$ cat config.mk
export PLATFORM = asap7
export DESIGN_NAME = data_mem_arbiter_flat
export DESIGN_NICKNAME = d
export VERILOG_FILES = /design/src/rtl/data_mem_arbiter_if.sv /design/src/rtl/data_mem_arbiter.sv /design/src/flat_wrapper.sv
export SDC_FILE = /design/constraint.sdc
export NUM_CORES = 1
export LEC_CHECK = 0
export BUFFER_PORTS_ARGS = -buffer_cell BUFx4_ASAP7_75t_R
export CAP_MARGIN = 15
export CORE_MARGIN = 1.5
export CORE_UTILIZATION = 40
export CORNER = TC
export CTS_BUF_LIST = BUFx8_ASAP7_75t_R
export DETAILED_ROUTE_END_ITERATION = 10
export GPL_ROUTABILITY_DRIVEN = 0
export PLACE_DENSITY = 0.8
export SLEW_MARGIN = 20
export SYNTH_ARGS = -nofsm -noshare
export SYNTH_HDL_FRONTEND = slang
export SYNTH_SLANG_ARGS = --single-unit
$ cat constraint.sdc
# times in ps, capacitances in fF
create_clock -name clk -period 520 [get_ports clk]
set_input_delay 78 -clock clk [delete_from_list [all_inputs] [get_ports clk]]
set_output_delay 78 -clock clk [all_outputs]
set_load 10 [all_outputs]
$ cat src/rtl/data_mem_arbiter_if.sv
// Host/debug command bus into data_mem_arbiter: level request held until a one-cycle ack.
interface data_mem_arbiter_if #(
    parameter int unsigned ADDR_WIDTH = 8,
    parameter int unsigned DATA_WIDTH = 8
);
    logic                  host_req;
    logic                  host_we;
    logic [ADDR_WIDTH-1:0] host_addr;
    logic [DATA_WIDTH-1:0] host_wdata;
    logic                  host_ack;
    logic [DATA_WIDTH-1:0] host_rdata;
    logic                  host_err;
    logic                  host_busy;

    modport master (
        output host_req, host_we, host_addr, host_wdata,
        input  host_ack, host_rdata, host_err, host_busy
    );

    modport slave (
        input  host_req, host_we, host_addr, host_wdata,
        output host_ack, host_rdata, host_err, host_busy
    );
endinterface

$ cat src/rtl/data_mem_arbiter.sv
// Shares the data RAM between the CPU (absolute priority, zero-latency pass-through) and a queued host port.
// Optional feature macro: ARB_TIMEOUT_EN aborts a host command after HOST_MAX_WAIT busy cycles.
module data_mem_arbiter #(
    parameter int unsigned ADDR_WIDTH    = 8,
    parameter int unsigned DATA_WIDTH    = 8,
    parameter int unsigned HOST_MAX_WAIT = 15,
    parameter int unsigned WAIT_WIDTH    = 4
) (
    input  logic                  clk,
    input  logic                  arst,
    input  logic                  cpu_req,
    input  logic                  cpu_we,
    input  logic [ADDR_WIDTH-1:0] cpu_addr,
    input  logic [DATA_WIDTH-1:0] cpu_wdata,
    output logic [DATA_WIDTH-1:0] cpu_rdata,
    data_mem_arbiter_if.slave     host,
    output logic [ADDR_WIDTH-1:0] ram_addr,
    output logic                  ram_we,
    output logic [DATA_WIDTH-1:0] ram_wdata,
    input  logic [DATA_WIDTH-1:0] ram_rdata
);

    typedef enum logic [1:0] {
        IDLE    = 2'd0,
        PENDING = 2'd1,
        ISSUED  = 2'd2
    } state_t;

    state_t                r_state;
    logic                  r_we;
    logic [ADDR_WIDTH-1:0] r_addr;
    logic [DATA_WIDTH-1:0] r_wdata;
    logic [DATA_WIDTH-1:0] r_rdata;
    logic                  r_ack;
    logic                  r_err;
    logic                  r_busy;
    logic                  w_capture;

    if ((64'(1) << WAIT_WIDTH) <= 64'(HOST_MAX_WAIT)) begin : g_cfg_check
        $error("WAIT_WIDTH too small for HOST_MAX_WAIT");
    end

`ifdef ARB_TIMEOUT_EN
    logic [WAIT_WIDTH-1:0] r_wait;
    logic                  r_abort;

    assign w_capture = (r_state == ISSUED) && !r_we && !r_abort;
`else
    assign w_capture = (r_state == ISSUED) && !r_we;
`endif

    // Command sequencing; ack/err/busy are registered so they line up with the ISSUED cycle.
    always_ff @(posedge clk or posedge arst) begin
        if (arst) begin
            r_state <= IDLE;
            r_we    <= 1'b0;
            r_addr  <= '0;
            r_wdata <= '0;
            r_rdata <= '0;
            r_ack   <= 1'b0;
            r_err   <= 1'b0;
            r_busy  <= 1'b0;
`ifdef ARB_TIMEOUT_EN
            r_wait  <= '0;
            r_abort <= 1'b0;
`endif
        end else begin
            r_ack <= 1'b0;
            r_err <= 1'b0;
            case (r_state)
                IDLE: begin
                    if (host.host_req) begin
                        r_we    <= host.host_we;
                        r_addr  <= host.host_addr;
                        r_wdata <= host.host_wdata;
                        r_busy  <= 1'b1;
                        r_state <= PENDING;
`ifdef ARB_TIMEOUT_EN
                        r_wait  <= '0;
                        r_abort <= 1'b0;
`endif
                    end
                end
                PENDING: begin
                    if (cpu_req) begin
`ifdef ARB_TIMEOUT_EN
                        if (r_wait == WAIT_WIDTH'(HOST_MAX_WAIT)) begin
                            r_abort <= 1'b1;
                            r_ack   <= 1'b1;
                            r_err   <= 1'b1;
                            r_state <= ISSUED;
                        end else if (r_wait != '1) begin
                            r_wait <= r_wait + WAIT_WIDTH'(1);
                        end
`endif
                    end else begin
                        r_ack   <= 1'b1;
                        r_state <= ISSUED;
                    end
                end
                ISSUED: begin
                    if (w_capture) begin
                        r_rdata <= ram_rdata;
                    end
                    r_busy  <= 1'b0;
                    r_state <= IDLE;
                end
                default: begin
                    r_busy  <= 1'b0;
                    r_state <= IDLE;
                end
            endcase
        end
    end

    // RAM mux: CPU always wins; the held command only reaches the RAM on a free PENDING cycle.
    always_comb begin
        ram_addr  = r_addr;
        ram_wdata = r_wdata;
        ram_we    = 1'b0;
        if (cpu_req) begin
            ram_addr  = cpu_addr;
            ram_wdata = cpu_wdata;
            ram_we    = cpu_we;
        end else if (r_state == PENDING) begin
            ram_we = r_we;
        end
    end

    assign cpu_rdata = ram_rdata;

    // Read data arrives from the RAM during ISSUED, so bypass it to be valid alongside host_ack.
    assign host.host_rdata = w_capture ? ram_rdata : r_rdata;
    assign host.host_ack   = r_ack;
    assign host.host_busy  = r_busy;
`ifdef ARB_TIMEOUT_EN
    assign host.host_err   = r_err;
`else
    assign host.host_err   = 1'b0;
`endif

endmodule

$ cat src/flat_wrapper.sv
// flat-port wrapper written by rule: the top's interface ports become plain ports
module data_mem_arbiter_flat 
#(
    parameter int unsigned ADDR_WIDTH    = 8,
    parameter int unsigned DATA_WIDTH    = 8,
    parameter int unsigned HOST_MAX_WAIT = 15,
    parameter int unsigned WAIT_WIDTH    = 4
)
  (clk, arst, cpu_req, cpu_we, cpu_addr, cpu_wdata, cpu_rdata, ram_addr, ram_we, ram_wdata, ram_rdata, host_host_req, host_host_we, host_host_addr, host_host_wdata, host_host_ack, host_host_rdata, host_host_err, host_host_busy);
  data_mem_arbiter_if #(.ADDR_WIDTH(ADDR_WIDTH), .DATA_WIDTH(DATA_WIDTH)) host_i ();
  input  logic clk;
  input  logic arst;
  input  logic cpu_req;
  input  logic cpu_we;
  input  logic [ADDR_WIDTH-1:0] cpu_addr;
  input  logic [DATA_WIDTH-1:0] cpu_wdata;
  output logic [DATA_WIDTH-1:0] cpu_rdata;
  output logic [ADDR_WIDTH-1:0] ram_addr;
  output logic ram_we;
  output logic [DATA_WIDTH-1:0] ram_wdata;
  input  logic [DATA_WIDTH-1:0] ram_rdata;
  input wire logic [$bits(host_i.host_req)-1:0] host_host_req;
  input wire logic [$bits(host_i.host_we)-1:0] host_host_we;
  input wire logic [$bits(host_i.host_addr)-1:0] host_host_addr;
  input wire logic [$bits(host_i.host_wdata)-1:0] host_host_wdata;
  output wire logic [$bits(host_i.host_ack)-1:0] host_host_ack;
  output wire logic [$bits(host_i.host_rdata)-1:0] host_host_rdata;
  output wire logic [$bits(host_i.host_err)-1:0] host_host_err;
  output wire logic [$bits(host_i.host_busy)-1:0] host_host_busy;
  assign host_i.host_req = host_host_req;
  assign host_i.host_we = host_host_we;
  assign host_i.host_addr = host_host_addr;
  assign host_i.host_wdata = host_host_wdata;
  assign host_host_ack = host_i.host_ack;
  assign host_host_rdata = host_i.host_rdata;
  assign host_host_err = host_i.host_err;
  assign host_host_busy = host_i.host_busy;
  data_mem_arbiter #(.ADDR_WIDTH(ADDR_WIDTH), .DATA_WIDTH(DATA_WIDTH), .HOST_MAX_WAIT(HOST_MAX_WAIT), .WAIT_WIDTH(WAIT_WIDTH)) u_core (.clk(clk), .arst(arst), .cpu_req(cpu_req), .cpu_we(cpu_we), .cpu_addr(cpu_addr), .cpu_wdata(cpu_wdata), .cpu_rdata(cpu_rdata), .host(host_i), .ram_addr(ram_addr), .ram_we(ram_we), .ram_wdata(ram_wdata), .ram_rdata(ram_rdata));
endmodule
; Yosys cells after proc, flatten, opt, wreduce, memory -nomap -nowiden
; Cells that the tools add are included.
[word_totals]
register_bits = 29
in_bits = 46
out_inout_bits = 36
word_cells = 30
[op_classes]
n_eq_ne = 4
mux = 12
bitwise = 1
reduce_logical = 6
[op_table]
columns = op, n
row1 = 2-to-1 mux 8 bit, 3
row2 = AND reduction 2 bit, 3
row3 = 2-to-1 mux 1 bit, 5
row4 = 2-to-1 mux 2 bit, 2
row5 = != test 2 bit (second input constant), 2
row6 = case mux 2 bit (2 select lines), 1
row7 = equality test 2 x 1 -> 1 bit (second input constant), 1
row8 = equality test 2 bit (second input constant), 1
row9 = logical NOT 2 bit, 1
row10 = case mux 1 bit (2 select lines), 1
row11 = logical AND 1 bit, 1
row12 = logical NOT 1 bit, 1
row13 = NOT 1 bit, 1

; Longest topological paths before layout
; Gate-level depths: netlist of run 1.
[depth]
ltp_word = 3
depth_mapped = 5
depth_no_buf = 3

; Worst setup path before layout of run 1
; No wires, ideal clock.
[synth_path]
kind = input-to-output
startpoint = in cpu_req
endpoint = out ram_addr[0]
t_arrival_ps = 209.6
required_time_ps = 442.0
slack_ps = 232.4
cell_stages = 4
n_path_buf = 2
cell_sequence = BUFx3 BUFx2 NOR2x1 AO21x1
[synth_via]
elab_chain_len = 1
[synth_lines]
columns = item, line
row1 = from (decl), flat_wrapper.sv:13  ; input logic cpu_req;
row2 = 2-to-1 mux 8 bit, data_mem_arbiter.sv:121  ; if (cpu_req) begin
row3 = to (decl), flat_wrapper.sv:18  ; output logic [ADDR_WIDTH-1:0] ram_addr;
; Every way passes these cells.

; Worst setup path after layout of run 1
[layout_path]
startpoint = reg u_core.r_state[0]
endpoint = out host_host_rdata[4]
[layout_via]
elab_chain_len = 3
[layout_lines]
columns = item, line
row1 = from (decl), data_mem_arbiter.sv:29  ; state_t r_state;
row2 = from (signal assigned), data_mem_arbiter.sv:55  ; r_state <= IDLE;
row3 = from (signal assigned), data_mem_arbiter.sv:77  ; r_state <= PENDING;
row4 = from (signal assigned), data_mem_arbiter.sv:98  ; r_state <= ISSUED;
row5 = equality test 2 bit, data_mem_arbiter.sv:49  ; assign w_capture = (r_state == ISSUED) && !r_we;
row6 = logical AND 1 bit, data_mem_arbiter.sv:49
row7 = 2-to-1 mux 8 bit, --
row8 = to (decl), flat_wrapper.sv:27  ; output wire logic [$bits(host_i.host_rdata)-1:0] host_host_rdata;
; Every way passes these cells.

==> flow_summary.yaml, run 1 <==
power_and_ir_drop:
  irDropWorstVdd_mv: 1.80
  power.density_mw_per_mm2: 11600
  p_leak_nw: 25.2
die:
  row_count: 27
  fp.dieW_um: 10.6
  coreArea_um2: 55.1
  io_pins: 82
  fp.dieH_um: 10.6
  initial_core_util: 0.421
  die-area_um2: 113
clock_network:
  clk_latency_ps: 46
  clk_pin_slew_ps: 13
  cts_tree: "built"
  cts_resized: 0
  htree_levels: 2
  clock-sinks: 29
  cts_setup_buffers: 0
  clk_root_buffer_cell: "BUFx8"
  clockBufferDepth: 2
  holdBufCountCts: 0
  cts_buffers: 5
timing:
  period_needed_ps: 391
  relSlewSlack: 0.490
  fin_ws_ps: 129
  tightest_slew_ps: 163
  finalHoldViolations: 0
  setup_viol_count_final: 0
  fin_crit_sh: 0.751
  slew_viol_final: 0
  rsz0062_at_grt: "no"
  final.setup_skew_ps: 1.51
  setup-tns-final_ps: 0
  timing.fmax_mhz: 2560
  holdWs_ps: 45.2
min_path:
  holdCritPathClass: "in -> async"
routing:
  remaining_drc_errors: 0
  wl_um: 517
  vias: 1722
  drt-pass1-iter-count: 2
  avgViaCountPerCell: 5.42
  antenna_left: 0
  wl_per_cell_um: 1.63
  drtIter0Drc: 41
synth:
  synth_ff_type: "DFFASRHQNx1"
  ys_seq_area_frac: 0.474
  synth.avg_cell_area_um2: 0.140
  synth_top_cells_by_area: "DFFASRHQNx1 47%, AO21x1 9.1%, OA21x2 7.9%"
  synth-seq-cells: 29
  synth_top_area_cell: "DFFASRHQNx1"
  synthArstFlopShare: 1.00
  yosysTopAreaCellShare: 0.474
  synth_cell_type_count: 19
  yosys_warnings: 1
  netlist_instances: 166
  syn_area_um2: 23.2
worst_setup_path:
  r2r-start: "u_core.r_state[0]$_DFFE_PP0P_"
  critPathMaxStageDelay_ps: 95
  regToRegEndpoint: "u_core.r_addr[5]$_DFFE_PP0P_"
  end_kind: "output pin"
  rr_worst_depth: 2
  cp.required_ps: 442
  worstPathMaxFanout: 16
  crit_path_top_delay_cell: "DFFASRHQNx1"
  startpoint: "u_core.r_state[0]$_DFFE_PP0P_"
  crit_chain: "INVx1 > OR3x2 > AO21x2 > BUFx4"
  worstPathArrival_ps: 313
  rrSetupSlack_ps: 257
  critPathCapture: "host_host_rdata[4]"
  startpoint_type: "flop"
  path_class: "reg -> out"
placed_design:
  io_buffers: 80
  post-dp-hpwl_um: 409
  pre_cts_ws_ps: 178
  post-place-cells: 308
global_route:
  grt_pass1_wl_um: 802
  overflow: 0
  grt_max_degree: 36
  grt_usage: 0.0565
  grt_pass1_vias: 1710
final_layout:
  syn2layout_area_growth_pct: 45.2
  antenna_cells: 0
  fin_cells: 318
  nets: 309
  drive_gt1_frac: 0.489
  n_fill_cell: 321
outcome:
  status: "completed"
flow_run:
  cap_violations: 0
==> critical path, delay by kind of cell, from the launching register on <==
family,cells,cell delay (ps)
AOI/OAI and AO/OA,1,34
buffers and inverters,2,72
DFF,1,95
and+or+nand+nor,1,62
==> report_power, final <==
group          leakage [nW]  internal [mW]  total [mW]  switching, mW
clock network          1.27         0.0336      0.0562         0.0226
logic                  18.7         0.0891       0.210          0.121
registers              5.21          0.103       0.125         0.0217
total                  25.2          0.226       0.391          0.166
==> stage by stage <==
stage / power (mW) / area (um2) / util
final: 0.391 / 33.7 / 0.611
after global routing: 0.404 / 33.7 / 0.611
after CTS: 0.394 / 33.4 / 0.606
after detailed placement: 0.337 / 32.4 / 0.587
after global placement: 0.335 / 32.4 / 0.587
after floorplan: 0.291 / 24.4 / -
==> cell type report <==
class,count,area [um2],area share
Tap cell,54,1.57,0.0468
Clock buffer,5,0.875,0.0260
Timing Repair Buffer,82,8.46,0.251
Tie cell,30,1.31,0.0390
Multi-Input combinational cell,100,9.64,0.286
Sequential cell,29,11.0,0.327
Clock inverter,3,0.131,0.00390
Inverter,15,0.685,0.0204
==> kinds of logic (layout without fill, tap and decap cells) <==
logic type             Yosys count  count (layout)  synth area share
AO/OA/AOI/OAI                   52              52             0.214
buffers and inverters           35             105             0.106
flip-flops                      29              29             0.474
other                            2              30           0.00377
AND/OR/NAND/NOR                 48              48             0.202
==> Yosys cell counts, types with 2 or more instances <==
master / count
DFFASRHQNx1: 29
AO21x1: 24
OA21x2: 18
NAND2x1: 17
NOR2x1: 16
INVx1: 14
BUFx2: 12
AO21x2: 10
AND4x2: 9
BUFx3: 4
BUFx6f: 3
AND2x2: 2
AND3x1: 2
==> sequential cells by signal, summed over array words and instances, names as in the netlist <==
register / flops
u_core.host.host_ack: 1
u_core.host.host_busy: 1
u_core.r_addr: 8
u_core.r_rdata: 8
u_core.r_state: 2
u_core.r_wdata: 8
u_core.r_we: 1
==> worst min path at each step <==
| stage | startpoint | endpoint | slack, ps | cells past startpoint |
|---|---|---|---|---|
| 6_report | arst | u_core.r_rdata[4]$_DFFE_PP0P_ | 45 | 2 |
| 5_1_grt | arst | u_core.r_rdata[4]$_DFFE_PP0P_ | 45 | 2 |
| 4_1_cts | host_host_addr[2] | u_core.r_addr[2]$_DFFE_PP0P_ | 62 | 2 |
| 3_5_place_dp | u_core.r_rdata[2]$_DFFE_PP0P_ | u_core.r_rdata[2]$_DFFE_PP0P_ | 70 | 2 |
| 3_3_place_gp | u_core.r_rdata[2]$_DFFE_PP0P_ | u_core.r_rdata[2]$_DFFE_PP0P_ | 70 | 2 |
| 2_1_floorplan | u_core.r_rdata[1]$_DFFE_PP0P_ | u_core.r_rdata[1]$_DFFE_PP0P_ | 68 | 2 |
==> layer usage <==
metal | wire length, um | share of wire | global-route usage | up-vias
M1 | - | - | - | 697
M2 | 172 | 0.33 | 0.106 | 864
M3 | 245 | 0.47 | 0.106 | 102
M4 | 38 | 0.074 | 0.0260 | 59
M5 | 60 | 0.12 | 0.0421 | 0
M6 | 0 | 0 | 0 | 0
M7 | 0 | 0 | 0 | -
==> layout by cell type (no fill, tap or decap), drive strengths merged, types with 2 or more instances in the layout <==
| master | synthesis | layout |
|---|---|---|
| AND2 | 2 | 2 |
| AND3 | 2 | 2 |
| AND4 | 9 | 9 |
| AO21 | 34 | 34 |
| BUF | 20 | 87 |
| DFFASRHQN | 29 | 29 |
| INV | 15 | 18 |
| NAND2 | 17 | 17 |
| NOR2 | 16 | 16 |
| OA21 | 18 | 18 |
| TIEHI | 1 | 29 |
Note: power is estimated with default switching activity, not from simulation.
==> run 2: changes to the inputs <==
Settings changed: ABC_AREA from default to 1.
Clock period 520 ps to 340 ps, I/O delays scaled along.
==> flow_summary.yaml, run 2 <==
worst_setup_path:
  cp.required_ps: 289
  crit_path_top_delay_cell: "DFFASRHQNx1"
  worstPathArrival_ps: 277
  end_kind: "output pin"
  path_buf_inv: 2
  crit_family: "flip-flops"
  startpoint_type: "flop"
  path_class: "reg -> out"
  critPathMaxStageDelay_ps: 79
  crit_chain: "INVx1 > NOR2x2 > NAND3x1 > NAND2x1 > BUFx4"
  rr_worst_depth: 4
  r2r-start: "u_core.r_state[1]$_DFFE_PP0P_"
  worstPathMaxFanout: 8
  regToRegEndpoint: "u_core.r_addr[1]$_DFFE_PP0P_"
  rrSetupSlack_ps: 131
timing:
  setup_viol_count_final: 0
  final.setup_skew_ps: 1.61
  finalHoldViolations: 0
  holdWs_ps: 30.9
  slew_viol_final: 0
  fin_crit_sh: 0.965
  timing.fmax_mhz: 3050
  period_needed_ps: 328
  relSlewSlack: 0.649
  tightest_slew_ps: 112
  rsz0062_at_grt: "no"
  setup-tns-final_ps: 0
clock_network:
  htree_levels: 2
  clockBufferDepth: 2
  clock-sinks: 29
  clk_root_buffer_cell: "BUFx8"
  cts_buffers: 5
  cts_resized: 0
  cts_tree: "built"
  clk_latency_ps: 46
  holdBufCountCts: 0
  cts_setup_buffers: 0
  clk_pin_slew_ps: 13
synth:
  yosys_warnings: 1
  ys_seq_area_frac: 0.411
  synth_top_cells_by_area: "DFFASRHQNx1 41%, OAI21x1 19%, INVx1 7.7%"
  synth_ff_type: "DFFASRHQNx1"
  yosysTopAreaCellShare: 0.411
  synth-seq-cells: 29
  synth_common_cells: "47 x INVx1, 44 x OAI21x1, 29 x DFFASRHQNx1"
  synth_cell_type_count: 17
  netlist_instances: 209
  synth_top_area_cell: "DFFASRHQNx1"
  yosysMostFrequentCell: "INVx1"
  synthArstFlopShare: 1.00
  synth.avg_cell_area_um2: 0.128
  syn_area_um2: 26.7
die:
  io_pins: 82
  coreArea_um2: 63.8
  die-area_um2: 125
  initial_core_util: 0.419
  fp.dieW_um: 11.2
  fp.dieH_um: 11.2
  row_count: 29
outcome:
  status: "completed"
flow_run:
  cap_violations: 0
min_path:
  hold_start: "host_host_wdata[2]"
  holdCritPathClass: "in -> reg"
  min_path_cells: 3
  whs_endpoint: "u_core.r_wdata[2]$_DFFE_PP0P_"
routing:
  antenna_left: 0
  vias: 1941
  drtIter0Drc: 9
  wl_um: 555
  wl_per_cell_um: 1.50
  remaining_drc_errors: 0
  drt-pass1-iter-count: 2
  avgViaCountPerCell: 5.25
final_layout:
  reg_top3: "u_core.r_addr x8, u_core.r_rdata x8, u_core.r_wdata x8"
  nets: 357
  antenna_cells: 0
  seq_area_um2: 11.0
  multiInputGateArea_um2: 11.8
  final_common_cell: "BUFx4"
  syn2layout_area_growth_pct: 40.4
  fin_util: 0.588
  final_cell_mix: "80 x BUFx4, 50 x INVx1, 44 x OAI21x1"
  drive_gt1_frac: 0.308
  n_fill_cell: 355
placed_design:
  post-dp-hpwl_um: 458
  io_buffers: 80
global_route:
  grt_usage: 0.0558
  grt_pass1_wl_um: 885
  grt_pass1_vias: 1944
  grt_max_degree: 37
  overflow: 0
power_and_ir_drop:
  power.density_mw_per_mm2: 17300
  finalPower_mw: 0.649
  p_leak_nw: 25.8
  irDropWorstVdd_mv: 3.57
run 2: area by class of cell:
cell class	count	area share
tie	30	0.0350
tap	58	0.0451
multi-input combinational	111	0.313
clock buffer	5	0.0233
sequential	29	0.293
inverter	49	0.0579
clock inverter	3	0.00350
timing repair buffer	85	0.229
run 2: through the flow:
stage               setup slack, ps  area [um2]  instances
floorplan                      57.6        27.9        237
global placement               66.0        36.5        362
detailed placement             63.0        36.5        362
CTS                            12.2        37.5        370
global route                   2.78        37.5        370
finish                         11.9        37.5        370
run 2: cells by family after synthesis:
kind of cell	share of synthesized area
buf+inv	0.146
compound gates	0.244
simple gates	0.195
flops	0.411
other cells	0.00327
run 2: power breakdown:
| group | total [mW] | switching [mW] | leakage [nW] | internal [mW] |
|---|---|---|---|---|
| Sequential | 0.183 | 0.0256 | 4.96 | 0.157 |
| Combinational | 0.380 | 0.253 | 19.6 | 0.127 |
| Clock | 0.0856 | 0.0342 | 1.27 | 0.0514 |
| Total | 0.649 | 0.313 | 25.8 | 0.336 |
run 2: tightest hold or removal path, cell delays in order:
cell and delay (ps):
BUFx4 22, INVx1 9, OAI21x1 8
run 2: worst max-delay path by stage:
stage,end,slack (ps),from,cells after the start
floorplan,host_host_rdata[0],58,u_core.r_state[1]$_DFFE_PP0P_,4
global placement,host_host_rdata[6],66,u_core.r_state[0]$_DFFE_PP0P_,5
detailed placement,host_host_rdata[7],63,u_core.r_state[0]$_DFFE_PP0P_,5
CTS,host_host_rdata[7],12,u_core.r_state[0]$_DFFE_PP0P_,5
global route,host_host_rdata[6],3,u_core.r_state[0]$_DFFE_PP0P_,5
finish,host_host_rdata[2],12,u_core.r_state[0]$_DFFE_PP0P_,5
run 2: per-layer routing:
layer	global-route usage	vias to the layer above	routed length, um
M5	0.0377	0	54
M7	0	-	0
M1	-	801	-
M4	0.0261	44	64
M3	0.101	107	237
M6	0	0	0
M2	0.111	989	199
==> run 3: changes to the inputs <==
Settings changed: ABC_AREA 1 to default, PLACE_DENSITY 0.8 to 0.82.
==> flow_summary.yaml, run 3 (synthesized netlist as in run 1, its figures left out) <==
clock_network:
  htree_levels: 2
  clockBufferDepth: 2
  clk_pin_slew_ps: 14
  clk_latency_ps: 46
  cts_tree: "built"
  clock-sinks: 29
  cts_setup_buffers: 0
  clk_root_buffer_cell: "BUFx8"
  cts_resized: 0
  cts_buffers: 5
  holdBufCountCts: 0
final_layout:
  nets: 312
  fin_cells: 321
  multiInputGateArea_um2: 9.64
  n_fill_cell: 315
  final_cell_mix: "80 x BUFx4, 29 x DFFASRHQNx1, 29 x TIEHIx1"
  seq_area_um2: 11.0
  final_common_cell: "BUFx4"
  syn2layout_area_growth_pct: 46.2
  drive_gt1_frac: 0.506
  antenna_cells: 0
  reg_top3: "u_core.r_addr x8, u_core.r_rdata x8, u_core.r_wdata x8"
die:
  fp.dieW_um: 10.6
  io_pins: 82
  coreArea_um2: 55.1
  fp.dieH_um: 10.6
  initial_core_util: 0.421
  row_count: 27
  die-area_um2: 113
timing:
  timing.fmax_mhz: 3220
  final.setup_skew_ps: 1.89
  finalHoldViolations: 0
  relSlewSlack: 0.494
  period_needed_ps: 311
  fin_crit_sh: 0.914
  holdWs_ps: 34.9
  slew_viol_final: 0
  tightest_slew_ps: 162
  rsz0062_at_grt: "no"
  setup_viol_count_final: 0
  setup-tns-final_ps: 0
global_route:
  grt_pass1_wl_um: 817
  grt_usage: 0.0569
  grt_pass1_vias: 1792
  grt_max_degree: 35
  overflow: 0
placed_design:
  post-place-cells: 313
  io_buffers: 80
  post-dp-hpwl_um: 422
power_and_ir_drop:
  swShare: 0.425
  p_comb_frac: 0.548
  p_leak_nw: 25.5
  finalPower_mw: 0.608
  p_seq_frac: 0.302
  power.density_mw_per_mm2: 17900
  p_int_mw: 0.349
  p_switching_mw: 0.259
  irDropWorstVdd_mv: 3.82
  clock_power_share: 0.150
routing:
  remaining_drc_errors: 0
  wl_per_cell_um: 1.59
  antenna_left: 0
  wl_um: 511
  avgViaCountPerCell: 5.60
  drtIter0Drc: 32
  drt-pass1-iter-count: 3
  vias: 1798
worst_setup_path:
  startpoint_type: "flop"
  worstPathMaxFanout: 16
  path_class: "reg -> out"
  end_kind: "output pin"
  worstPathArrival_ps: 260
  rr_worst_depth: 3
  cp.required_ps: 289
flow_run:
  cap_violations: 0
outcome:
  status: "completed"
min_path:
  holdCritPathClass: "in -> reg"
  min_path_cells: 2
run 3: cell types whose count changed in the layout (fill, tap and decap cells not counted), sizes merged, moves of 5 or more:
cell	change
AND4	+9
AO21	+18
INV	-34
NAND2	-5
NAND3	-7
OA21	+18
OAI21	-44
run 3: through the flow:
| stage | utilization | setup slack [ps] | cell area [um2] |
|---|---|---|---|
| 6_report | 0.615 | 29.3 | 33.9 |
| 5_1_grt | 0.615 | 20.6 | 33.9 |
| 4_1_cts | 0.615 | 29.3 | 33.9 |
| 3_5_place_dp | 0.595 | 73.4 | 32.8 |
| 3_3_place_gp | 0.595 | 77.5 | 32.8 |
| 2_1_floorplan | - | 95.1 | 24.4 |
run 3: area by class of cell:
| cell class | count | share of cell area |
|---|---|---|
| flip-flops and latches | 29 | 0.324 |
| clock buffers | 5 | 0.0258 |
| well taps | 54 | 0.0465 |
| repair buffers | 85 | 0.254 |
| multi-input cells | 100 | 0.284 |
| tie cells | 30 | 0.0387 |
| inverters | 15 | 0.0202 |
| clock inverters | 3 | 0.00602 |
run 3: per-layer routing:
metal | wire length (um) | up-vias | GRT usage
M6 | 0 | 0 | 0
M7 | 0 | - | 0
M5 | 61 | 0 | 0.0410
M4 | 37 | 57 | 0.0238
M2 | 166 | 925 | 0.104
M1 | - | 704 | -
M3 | 246 | 112 | 0.112
run 3: power groups by stage:
stage	sequential [mW]	clock (mW)	combinational, mW
2_1_floorplan	0.182	0	0.264
3_3_place_gp	0.185	0	0.333
3_5_place_dp	0.186	0	0.334
4_1_cts	0.184	0.0925	0.335
5_1_grt	0.186	0.0959	0.344
6_report	0.183	0.0911	0.333
run 3: worst paths after layout:
kind | start | end | slack, ps
hold / removal | host_host_wdata[5] | u_core.r_wdata[5]$_DFFE_PP0P_ | 35
setup / recovery | u_core.r_state[0]$_DFFE_PP0P_ | host_host_rdata[3] | 29
hold reg to reg | u_core.r_rdata[5]$_DFFE_PP0P_ | u_core.r_rdata[5]$_DFFE_PP0P_ | 70
max in group asynchronous | arst | u_core.r_addr[5]$_DFFE_PP0P_ | 269
min in group asynchronous | arst | u_core.r_rdata[2]$_DFFE_PP0P_ | 44
setup reg to reg | u_core.r_state[0]$_DFFE_PP0P_ | u_core.r_wdata[6]$_DFFE_PP0P_ | 94
run 3: worst max-delay path, cell delays in order, from the launching register on:
cell and delay [ps]:
DFFASRHQNx1 60, INVx1 21, OR3x2 59, AO21x2 34, BUFx4 35
